**config.mk**
```make
export PLATFORM = asap7
export DESIGN_NAME = mem_stage_ctrl
export DESIGN_NICKNAME = d
export VERILOG_FILES = /design/src/rtl/mem_stage_pkg.sv /design/src/rtl/mem_timeout_ctr.sv /design/src/rtl/mem_stage_ctrl.sv
export SDC_FILE = /design/constraint.sdc
export NUM_CORES = 1
export LEC_CHECK = 0
export ABC_AREA = 1
export BUFFER_PORTS_ARGS = -buffer_cell BUFx2_ASAP7_75t_R
export CORE_ASPECT_RATIO = 1.75
export CORE_MARGIN = 0.5
export CORE_UTILIZATION = 34
export CORNER = TC
export DETAILED_ROUTE_END_ITERATION = 8
export GPL_ROUTABILITY_DRIVEN = 1
export PLACE_DENSITY = 0.81
export SKIP_CTS_REPAIR_TIMING = 1
export SYNTH_ARGS = -nofsm -noshare
export SYNTH_HDL_FRONTEND = slang
export SYNTH_SLANG_ARGS = --single-unit
```
**constraint.sdc**
```tcl
# times in ps, capacitances in fF
create_clock -name clk -period 200 [get_ports clk]
set_input_delay 10 -clock clk [delete_from_list [all_inputs] [get_ports clk]]
set_output_delay 10 -clock clk [all_outputs]
set_load 2 [all_outputs]
```
**src/rtl/mem_stage_pkg.sv**
```systemverilog
// Shared types and constants for the memory-stage controller.
package mem_stage_pkg;

  // Default data/address width of the memory stage.
  localparam int unsigned DATA_W_DEF = 16;

  // Bits that must be zero for an address to be halfword aligned.
  localparam logic [DATA_W_DEF-1:0] ALIGN_MASK = 16'h0001;

  // Controller states: IDLE presents requests, WAIT holds for mem_done.
  typedef enum logic [0:0] {
    ST_IDLE = 1'b0,
    ST_WAIT = 1'b1
  } mem_state_e;

endpackage : mem_stage_pkg

```
**src/rtl/mem_timeout_ctr.sv**
```systemverilog
// Wait-cycle counter: cleared when a request is accepted, counts while
// waiting for a response, and flags expiry at TIMEOUT-1.
module mem_timeout_ctr #(
  parameter int unsigned TIMEOUT = 32
) (
  input  logic clk,
  input  logic rst_n,
  input  logic clear,
  input  logic enable,
  output logic expired
);

  localparam int unsigned CNT_W = $clog2(TIMEOUT);
  localparam logic [CNT_W-1:0] CNT_LAST = CNT_W'(TIMEOUT - 1);

  logic [CNT_W-1:0] cnt_q;
  logic [CNT_W-1:0] cnt_d;

  // Next count: clear wins, otherwise count up and hold at the last value.
  always_comb begin
    cnt_d = cnt_q;
    if (clear) begin
      cnt_d = '0;
    end else if (enable && (cnt_q != CNT_LAST)) begin
      cnt_d = cnt_q + CNT_W'(1);
    end else begin
      cnt_d = cnt_q;
    end
  end

  // Count register with asynchronous reset.
  always_ff @(posedge clk or negedge rst_n) begin
    if (!rst_n) begin
      cnt_q <= '0;
    end else begin
      cnt_q <= cnt_d;
    end
  end

  assign expired = (cnt_q == CNT_LAST);

endmodule : mem_timeout_ctr

```
**src/rtl/mem_stage_ctrl.sv**
```systemverilog
// Memory-stage controller: issues one memory transaction per EX/MEM
// load/store, stalls the upstream pipeline until it completes, checks
// alignment, times out lost responses and gates halt until traffic drains.
module mem_stage_ctrl
  import mem_stage_pkg::*;
#(
  parameter int unsigned DATA_W  = DATA_W_DEF,
  parameter int unsigned TIMEOUT = 32
) (
  input  logic              clk,
  input  logic              rst_n,
  input  logic              XM_memRead,
  input  logic              XM_memWrite,
  input  logic [DATA_W-1:0] XM_aluOut,
  input  logic [DATA_W-1:0] XM_writeData,
  input  logic              XM_halt,
  output logic              mem_en,
  output logic              mem_wr,
  output logic [DATA_W-1:0] mem_addr,
  output logic [DATA_W-1:0] mem_wdata,
  input  logic              mem_stall,
  input  logic              mem_done,
  input  logic [DATA_W-1:0] mem_rdata,
  output logic              stall,
  output logic [DATA_W-1:0] M_readData,
  output logic              halt_out,
  output logic              err
);

  localparam logic [DATA_W-1:0] ALIGN_MASK_W = DATA_W'(ALIGN_MASK);

  mem_state_e        state_q;
  mem_state_e        state_d;
  logic              wr_q;
  logic              wr_d;
  logic              err_q;
  logic              err_d;

  logic              access_s;
  logic              misalign_s;
  logic              en_s;
  logic              stall_s;
  logic              halt_s;
  logic [DATA_W-1:0] rdata_s;
  logic              ctr_clear_s;
  logic              ctr_en_s;
  logic              ctr_expired_s;

  // A store wins when both request bits are set.
  assign access_s   = XM_memRead | XM_memWrite;
  assign misalign_s = |(XM_aluOut & ALIGN_MASK_W);

  mem_timeout_ctr #(
    .TIMEOUT (TIMEOUT)
  ) u_timeout (
    .clk     (clk),
    .rst_n   (rst_n),
    .clear   (ctr_clear_s),
    .enable  (ctr_en_s),
    .expired (ctr_expired_s)
  );

  // Next-state and combinational outputs of the request/wait FSM.
  always_comb begin
    state_d     = state_q;
    wr_d        = wr_q;
    err_d       = err_q;
    ctr_clear_s = 1'b0;
    ctr_en_s    = 1'b0;
    en_s        = 1'b0;
    stall_s     = 1'b0;
    halt_s      = 1'b0;
    rdata_s     = '0;
    case (state_q)
      ST_IDLE: begin
        if (access_s) begin
          if (misalign_s) begin
            // Misaligned access retires as a no-op and flags the error.
            err_d = 1'b1;
          end else begin
            en_s    = 1'b1;
            stall_s = 1'b1;
            if (!mem_stall) begin
              state_d     = ST_WAIT;
              wr_d        = XM_memWrite;
              ctr_clear_s = 1'b1;
            end else begin
              state_d = ST_IDLE;
            end
          end
        end else begin
          // Spurious mem_done is ignored here; only halt can retire.
          halt_s = XM_halt;
        end
      end
      ST_WAIT: begin
        if (mem_done) begin
          state_d = ST_IDLE;
          if (!wr_q) begin
            rdata_s = mem_rdata;
          end else begin
            rdata_s = '0;
          end
        end else if (ctr_expired_s) begin
          // Response lost: release the pipeline and flag the error.
          err_d   = 1'b1;
          state_d = ST_IDLE;
        end else begin
          stall_s  = 1'b1;
          ctr_en_s = 1'b1;
        end
      end
      default: begin
        state_d = ST_IDLE;
      end
    endcase
  end

  // FSM state, accepted-direction and sticky error registers.
  always_ff @(posedge clk or negedge rst_n) begin
    if (!rst_n) begin
      state_q <= ST_IDLE;
      wr_q    <= 1'b0;
      err_q   <= 1'b0;
    end else begin
      state_q <= state_d;
      wr_q    <= wr_d;
      err_q   <= err_d;
    end
  end

  // Outputs are forced low while reset is asserted.
  assign mem_en     = en_s & rst_n;
  assign mem_wr     = en_s & XM_memWrite & rst_n;
  assign mem_addr   = (en_s && rst_n) ? XM_aluOut : '0;
  assign mem_wdata  = (en_s && rst_n) ? XM_writeData : '0;
  assign stall      = stall_s & rst_n;
  assign M_readData = rst_n ? rdata_s : '0;
  assign halt_out   = halt_s & rst_n;
  assign err        = err_q & rst_n;

endmodule : mem_stage_ctrl
```
==> results.py, run 1 <==
metrics = {
    "status": {
        "status": "finished, violations left",
        "violations": "setup timing",
    },
    "clock_network": {
        "clk_latency_ps": 38,
        "cts_inserted_buffers": 3,
        "cts_tree": "done",
        "clk_path_buf_depth": 2,
        "cts.sinks": 8,
        "clk_pin_slew_ps": 16,
        "cts_max_level": 1,
        "clock-root-buffer": "BUFx2",
    },
    "power_and_ir_drop": {
        "vdd_drop_max_mv": 3.15,
        "finalPower_uw": 306,
        "leakagePower_uw": 0.0390,
        "pwr_density_cell_mw_per_mm2": 9840,
    },
    "synthesis": {
        "synth_warnings": 1,
        "synth_seq_cells": 8,
        "netlist_area_sq_um": 13.7,
        "ys_seq_area_share_pct": 22.1,
        "yosys.area.top_type": "DFFASRHQNx1",
        "post_synth.cell_area_avg_sq_um": 0.116,
        "synth_area_leaders": "DFFASRHQNx1 (22%), AND2x2 (22%), AND3x1 (11%)",
        "synth_cell_types": 26,
        "netlist_instances": 118,
        "yosysTopAreaCellShare_pct": 22.1,
    },
    "setup_path": {
        "crit_fanout": 7,
        "cp.required_ps": 190,
        "crit_path_end_kind": "primary output",
        "max_stage_delay_ps": 66,
        "crit_arrival_ps": 238,
        "crit_top_cell": "BUFx6f",
        "path_class": "reg2out",
        "crit_chain": "INVx2 > NOR2x2 > AND3x4 > BUFx6f > AND2x4 > BUFx6f",
        "cp_slowest_cell": "DFFASRHQNx1",
        "path_buf_inv": 3,
        "crit_path_start_kind": "flip-flop",
        "crit_family": "simple AND/OR/NAND/NOR gates",
    },
    "drt": {
        "drc_errors": 0,
        "vias": 1657,
        "routed_wl_um": 537,
        "wl_per_cell_um": 1.67,
        "drt_iter0_drc": 34,
        "ant_nets": 0,
        "vias_per_cell": 5.16,
        "first_pass_iters": 2,
        "routed-wl-m4_um": 57,
        "drt-m2-wl_um": 161,
        "wl_m3_um": 284,
    },
    "global_routing": {
        "grt_pass1_wl_um": 625,
        "grt_use_m3_pct": 17.1,
        "grtUsageTotal_pct": 8.74,
        "grt_pass1_vias": 1528,
        "grt_util_m2_pct": 17.2,
        "grt_use_m4_pct": 2.78,
        "grt_max_degree": 17,
        "overflow": 0,
        "grt-busiest-layer": "M2",
    },
    "placement": {
        "dp.cells": 306,
        "dpl.hpwl_um": 359,
        "portBuffers": 106,
        "gp_congestion": 0.534,
    },
    "min_path": {
        "hp-class": "in2async",
    },
    "finish": {
        "fin_nets": 318,
        "synthToLayoutAreaGrowth_pct": 127,
        "final_cells": 321,
        "antenna_cells": 0,
        "drive_above_1_share_pct": 75.9,
    },
    "floorplan": {
        "die_w_um": 5.80,
        "die_area_sq_um": 54.6,
        "num_io_pins": 108,
        "die_y_um": 9.41,
        "start_util_pct": 35.7,
        "fp.coreArea_sq_um": 38.5,
        "rows": 30,
    },
    "timing": {
        "hold_violations": 0,
        "slew_violations": 0,
        "finClkSkew_ps": 1.86,
        "layout_setup_ws_ps": -47.6,
        "max_freq_mhz": 4040,
        "tightest_slew_ps": 53.2,
        "rsz0062_at_grt": "yes",
        "finalCritPeriodShare_pct": 124,
        "relSlewSlack_pct": 83.4,
        "setup_viol": 56,
        "fin_crit_ps": 248,
    },
    "job": {
        "cap_violations": 0,
    },
}
Yosys cell counts:
cell and n:
AND3x4 1, OAI21x1 4, INVx2 1, NOR3x1 1, DFFASRHQNx1 8, NAND3x1 2
AOI21x1 1, BUFx2 3, OA21x2 1, AND3x1 18, AND2x2 34, NAND3x2 1
BUFx6f 2, NAND2x1 2, AND2x4 1, TIEHIx1 1, BUFx12f 1, NOR2x2 3
AO21x1 2, AOI211x1 1, XOR2x2 3, OR3x1 1, NAND2x2 4, TIELOx1 1
NOR2x1 9, INVx1 12
layer usage:
metal	vias up	part of all wire, %
M7	-	0
M6	0	0
M5	0	6.3
M4	49	11
M3	147	53
M2	818	30
M1	643	-
kinds of logic (layout without fill, tap and decap cells):
logic type	Yosys count	after routing	synth area share, %
and+or+nand+nor	77	78	56.4
buffers and inverters	19	154	9.87
AOI/OAI and AO/OA	9	9	7.54
DFF	8	8	22.1
xor gates and xnor gates	3	3	3.50
other	2	9	0.637
through the flow:
| step | instance area (sq um) | worst slack, ps | setup TNS [ps] | utilization [%] | hold WS (ps) |
|---|---|---|---|---|---|
| finish | 31.1 | -47.6 | -2041 | 80.9 | 4.86 |
| CTS | 26.7 | -53.8 | -2051 | 69.3 | -12.6 |
| floorplan | 15.9 | -9.86 | -111 | - | -11.2 |
| global placement | 26.4 | -6.18 | -36.2 | 68.7 | 30.6 |
| global route | 31.1 | -55.0 | -2446 | 80.9 | 5.19 |
| detailed placement | 26.4 | -9.23 | -67.7 | 68.7 | 30.7 |
tightest hold or removal path, delay by kind of cell:
kind,cells,cell delay [ps]
buffers and inverters,3,62
placed cells by master, fill, tap and decap left out, types with 2 or more instances in the layout:
| master | netlist | layout |
|---|---|---|
| NAND2x2 | 4 | 5 |
| TIEHIx1 | 1 | 8 |
| AND3x1 | 18 | 18 |
| BUFx3 | 0 | 38 |
| BUFx2 | 3 | 67 |
| NAND3x2 | 1 | 2 |
| AND2x2 | 34 | 3 |
| OAI21x1 | 4 | 4 |
| NOR2x2 | 3 | 7 |
| BUFx6f | 2 | 33 |
| BUFx12f | 1 | 2 |
| XOR2x2 | 3 | 3 |
| INVx1 | 12 | 12 |
| AO21x1 | 2 | 2 |
| AND2x4 | 1 | 32 |
| DFFASRHQNx1 | 8 | 8 |
| NOR2x1 | 9 | 5 |
power by group:
part	switching (uW)	total, uW	internal (uW)	leakage (uW)
registers	13.3	69.6	56.2	0.00133
logic	94.5	205	110	0.0375
clock network	16.6	32.0	15.4	0.000205
total	124	306	182	0.0390
worst paths after layout:
check | startpoint | end | slack, ps | cells after the start
worst max-delay path | state_q | mem_wdata[12] | -48 | 6
worst min-delay path | rst_n | u_timeout.cnt_q[4] | 5 | 3
worst max register to register | state_q | wr_q | -25 | 7
worst min register to register | err_q | err_q | 59 | 1
max in group asynchronous | rst_n | u_timeout.cnt_q[2] | 179 | 3
min in group clk | XM_memWrite | wr_q | 16 | 3
registers in the layout (all words and copies together) (netlist names):
name,flops
u_timeout.cnt_q,5
err_q,1
state_q,1
wr_q,1
area by class of cell:
type                            count  area, sq um
Timing Repair Buffer              138         13.4
Inverter                           13        0.583
Fill cell                         155         7.35
Tap cell                           60         1.75
Sequential cell                     8         3.03
Clock buffer                        3        0.219
Multi-Input combinational cell     90         11.7
Tie cell                            9        0.394
No activity file was read; power rests on OpenSTA's default activity.
==> run 2: changes to the inputs <==
--- a/config.mk
+++ b/config.mk
@@ -13,7 +13,7 @@
 export CORNER = TC
 export DETAILED_ROUTE_END_ITERATION = 8
 export GPL_ROUTABILITY_DRIVEN = 1
-export PLACE_DENSITY = 0.81
+export PLACE_DENSITY = 0.86
 export SKIP_CTS_REPAIR_TIMING = 1
 export SYNTH_ARGS = -nofsm -noshare
 export SYNTH_HDL_FRONTEND = slang
==> results.py, run 2 (same netlist as run 1, synthesis figures left out) <==
metrics = {
    "status": {
        "status": "finished, violations left",
        "violations": "setup timing",
    },
    "floorplan": {
        "start_util_pct": 35.7,
        "die_area_sq_um": 54.6,
        "rows": 30,
        "num_io_pins": 108,
        "fp.coreArea_sq_um": 38.5,
        "die_w_um": 5.80,
        "die_y_um": 9.41,
    },
    "setup_path": {
        "path_class": "reg2out",
        "crit_chain": "INVx2 > NOR2x2 > AND3x4 > BUFx6f > AND2x2 > BUFx2",
        "reg2reg_slack_ps": -22,
        "crit_arrival_ps": 236,
        "worstRegToRegCells": 7,
        "r2r_start": "state_q",
        "crit_path_start_kind": "flip-flop",
        "crit_fanout": 10,
        "r2r_end": "u_timeout.cnt_q[3]",
        "cp.required_ps": 190,
        "max_stage_delay_ps": 65,
        "cp_slowest_cell": "DFFASRHQNx1",
        "crit_path_end_kind": "primary output",
    },
    "finish": {
        "synthToLayoutAreaGrowth_pct": 107,
        "final_common_cell": "BUFx2",
        "largest_register_ffs": 5,
        "fin_util_pct": 73.9,
        "top_register": "u_timeout.cnt_q",
        "fillers": 181,
        "final_cell_mix": "BUFx2 (84), BUFx3 (31), AND2x4 (29), AND3x1 (18), BUFx6f (17)",
        "antenna_cells": 0,
        "fin_nets": 309,
        "drive_above_1_share_pct": 73.8,
    },
    "clock_network": {
        "cts_tree": "done",
        "clk_latency_ps": 38,
        "cts.sinks": 8,
        "cts_inserted_buffers": 3,
        "cts_max_level": 1,
        "clk_pin_slew_ps": 15,
        "clk_path_buf_depth": 2,
        "clock-root-buffer": "BUFx2",
    },
    "timing": {
        "rsz0062_at_grt": "yes",
        "slew_violations": 0,
        "finalCritPeriodShare_pct": 123,
        "hold_violations": 0,
        "tightest_slew_ps": 53.2,
        "max_freq_mhz": 4060,
        "fin_crit_ps": 246,
        "finClkSkew_ps": 2.40,
        "setup_viol": 55,
        "relSlewSlack_pct": 83.4,
        "layout_setup_ws_ps": -46.1,
    },
    "global_routing": {
        "grt_pass1_wl_um": 641,
        "grtUsageTotal_pct": 9.12,
        "grt_max_degree": 17,
        "overflow": 0,
        "grt_pass1_vias": 1425,
    },
    "power_and_ir_drop": {
        "finalPower_uw": 280,
        "pwr_density_cell_mw_per_mm2": 9830,
        "vdd_drop_max_mv": 3.77,
        "leakagePower_uw": 0.0329,
    },
    "drt": {
        "ant_nets": 0,
        "drt_iter0_drc": 35,
        "wl_per_cell_um": 1.46,
        "vias_per_cell": 5.06,
        "drc_errors": 0,
        "routed-wl-m4_um": 56,
        "routed_wl_um": 456,
        "drt-m2-wl_um": 153,
        "first_pass_iters": 2,
        "wl_m3_um": 223,
        "highest_layer": "M5",
        "vias": 1578,
    },
    "job": {
        "cap_violations": 0,
    },
    "placement": {
        "portBuffers": 106,
        "gp_congestion": 0.524,
        "dpl.hpwl_um": 370,
    },
    "min_path": {
        "hp-start": "XM_memWrite",
        "hold_end": "wr_q",
        "hp-class": "in2reg",
        "whs_path_depth": 3,
    },
}
## run 2: cell types whose count changed in the layout (fill, tap and decap cells not counted), sizes merged
cell / change
BUF: -8
AND3: -1
## run 2: worst max path at each step
stage | from | end | slack (ps) | cells after the start
after floorplan | u_timeout.cnt_q[0] | u_timeout.cnt_q[0] | -10 | 5
after global placement | state_q | u_timeout.cnt_q[2] | -8 | 7
after detailed placement | state_q | u_timeout.cnt_q[2] | -12 | 7
after CTS | state_q | stall | -47 | 6
after global routing | state_q | mem_wdata[15] | -52 | 6
final | state_q | mem_addr[10] | -46 | 6
## run 2: metrics by stage
stage	setup WS [ps]	hold slack (ps)	instances	instance area, sq um	setup TNS, ps
detailed placement	-11.8	25.2	301	26.2	-19.2
CTS	-47.4	-16.5	304	26.4	-1901
global route	-52.2	14.3	312	28.5	-2267
finish	-46.1	13.9	312	28.5	-1950
floorplan	-9.86	-11.2	125	15.9	-111
global placement	-8.20	25.2	301	26.2	-11.5
## run 2: final cells by class
cell class | count | area [sq um] | share of cell area, %
Inverter | 13 | 0.583 | 2.05
Multi-Input combinational cell | 89 | 11.1 | 39.1
Sequential cell | 8 | 3.03 | 10.7
Clock buffer | 3 | 0.219 | 0.768
Tie cell | 9 | 0.394 | 1.38
Tap cell | 60 | 1.75 | 6.15
Timing Repair Buffer | 130 | 11.4 | 39.9
## run 2: power by group
part / switching [uW] / internal [uW]
Sequential: 12.8 / 56.3
Combinational: 84.5 / 94.7
Clock: 16.2 / 15.3
Total: 114 / 166
## run 2: per-layer routing
metal	vias up	track usage, %
M3	150	18.6
M4	30	2.78
M2	773	19.5
M6	0	0
M7	-	0
M1	625	-
M5	0	3.41
## run 2: critical path, delay by kind of cell (launching register included)
kind / cells / cell delay [ps]
flip-flops: 1 / 65
buffers and inverters: 3 / 64
AND/OR/NAND/NOR: 3 / 66
==> run 3: changes to the inputs <==
--- a/config.mk
+++ b/config.mk
@@ -15,6 +15,7 @@
 export GPL_ROUTABILITY_DRIVEN = 1
 export PLACE_DENSITY = 0.86
 export SKIP_CTS_REPAIR_TIMING = 1
+export SLEW_MARGIN = 20
 export SYNTH_ARGS = -nofsm -noshare
 export SYNTH_HDL_FRONTEND = slang
 export SYNTH_SLANG_ARGS = --single-unit
==> constraint.sdc (replaced) <==
# times in ps, capacitances in fF
create_clock -name clk -period 200 [get_ports clk]
set_input_delay 10 -clock clk [delete_from_list [all_inputs] [get_ports clk]]
set_output_delay 10 -clock clk [all_outputs]
set_load 1 [all_outputs]
==> results.py, run 3 (same netlist as run 1, synthesis figures left out) <==
metrics = {
    "finish": {
        "synthToLayoutAreaGrowth_pct": 92.3,
        "fin_util_pct": 68.6,
        "final_common_cell": "BUFx2",
        "largest_register_ffs": 5,
        "antenna_cells": 0,
        "final_cell_mix": "BUFx2 (93), BUFx3 (35), AND2x2 (34), AND3x1 (18), INVx1 (12)",
        "design_area_sq_um": 26.4,
        "drive_above_1_share_pct": 73.8,
        "top_register": "u_timeout.cnt_q",
        "fin_nets": 313,
        "final_cells": 316,
    },
    "drt": {
        "ant_nets": 0,
        "wl_m3_um": 200,
        "routed_wl_um": 410,
        "first_pass_iters": 2,
        "drt-m2-wl_um": 126,
        "drc_errors": 0,
        "drt_iter0_drc": 21,
        "vias_per_cell": 4.87,
        "vias": 1539,
        "routed-wl-m4_um": 40,
        "wl_per_cell_um": 1.30,
    },
    "timing": {
        "rsz0062_at_grt": "yes",
        "slew_violations": 0,
        "finClkSkew_ps": 1.92,
        "relSlewSlack_pct": 83.8,
        "finalCritPeriodShare_pct": 120,
        "layout_setup_ws_ps": -40.4,
        "setup-tns-final_ps": -1784,
        "max_freq_mhz": 4160,
        "tightest_slew_ps": 52.0,
        "hold_slack_ps": 4.26,
        "hold_violations": 0,
        "setup_viol": 57,
        "fin_crit_ps": 240,
    },
    "clock_network": {
        "cts_inserted_buffers": 3,
        "cts.sinks": 8,
        "clk_path_buf_depth": 2,
        "clock-root-buffer": "BUFx2",
        "cts_tree": "done",
        "cts_max_level": 1,
        "clk_latency_ps": 38,
        "clk_pin_slew_ps": 17,
    },
    "setup_path": {
        "crit_arrival_ps": 230,
        "path_class": "reg2out",
        "cp.required_ps": 190,
        "crit_path_start_kind": "flip-flop",
        "crit_fanout": 8,
        "crit_path_end_kind": "primary output",
    },
    "global_routing": {
        "grtUsageTotal_pct": 8.47,
        "grt_pass1_vias": 1541,
        "grt_max_degree": 35,
        "overflow": 0,
        "grt_pass1_wl_um": 611,
    },
    "floorplan": {
        "fp.coreArea_sq_um": 38.5,
        "die_w_um": 5.80,
        "die_y_um": 9.41,
        "rows": 30,
        "die_area_sq_um": 54.6,
        "num_io_pins": 108,
        "start_util_pct": 35.7,
    },
    "power_and_ir_drop": {
        "pwr_density_cell_mw_per_mm2": 10200,
        "vdd_drop_max_mv": 2.94,
        "leakagePower_uw": 0.0276,
    },
    "min_path": {
        "hp-class": "in2async",
    },
    "status": {
        "violations": "setup timing",
        "status": "finished, violations left",
    },
    "job": {
        "cap_violations": 0,
    },
    "placement": {
        "place_area_sq_um": 24.4,
        "dp.cells": 301,
        "portBuffers": 106,
        "dpl.hpwl_um": 334,
        "gp_congestion": 0.544,
    },
}
[run 3: layer usage]
layer | global-route usage (%) | up-vias | share of wire (%)
M6 | 0 | 0 | 0
M1 | - | 635 | -
M5 | 6.35 | 0 | 11
M2 | 15.6 | 718 | 31
M3 | 16.8 | 129 | 49
M4 | 2.78 | 57 | 9.8
M7 | 0 | - | 0
[run 3: path summary, 6_finish.rpt]
check / start / end / slack, ps / cells past startpoint
max: state_q / M_readData[12] / -40 / 6
min: rst_n / wr_q / 4 / 3
max reg2reg: state_q / u_timeout.cnt_q[2] / -31 / 8
min reg2reg: err_q / err_q / 57 / 1
max in group asynchronous: rst_n / u_timeout.cnt_q[2] / 177 / 3
min in group clk: XM_memWrite / wr_q / 13 / 3
[run 3: metrics by stage]
stage / worst slack [ps] / power [uW]
after global routing: -46.4 / 278
after floorplan: -9.86 / 166
final: -40.4 / 270
after global placement: -14.0 / 221
after detailed placement: -16.5 / 224
after CTS: -59.1 / 255
[run 3: worst max-delay path, cell delays in order, from the launching register on]
cell	delay [ps]
DFFASRHQNx1	65
BUFx3	28
BUFx6f	19
NOR2x2	14
BUFx6f	22
AND3x1	25
BUFx3	18
[run 3: layout make-up]
cell class / instances / area [sq um]
Clock buffer: 3 / 0.219
Fill cell: 205 / 12.1
Inverter: 13 / 0.583
Multi-Input combinational cell: 90 / 9.64
Sequential cell: 8 / 3.03
Tap cell: 60 / 1.75
Tie cell: 9 / 0.394
Timing Repair Buffer: 133 / 10.8
[run 3: power by group]
part | switching, uW | internal, uW
Combinational | 76.2 | 91.2
Clock | 17.3 | 15.4
Sequential | 13.5 | 56.2
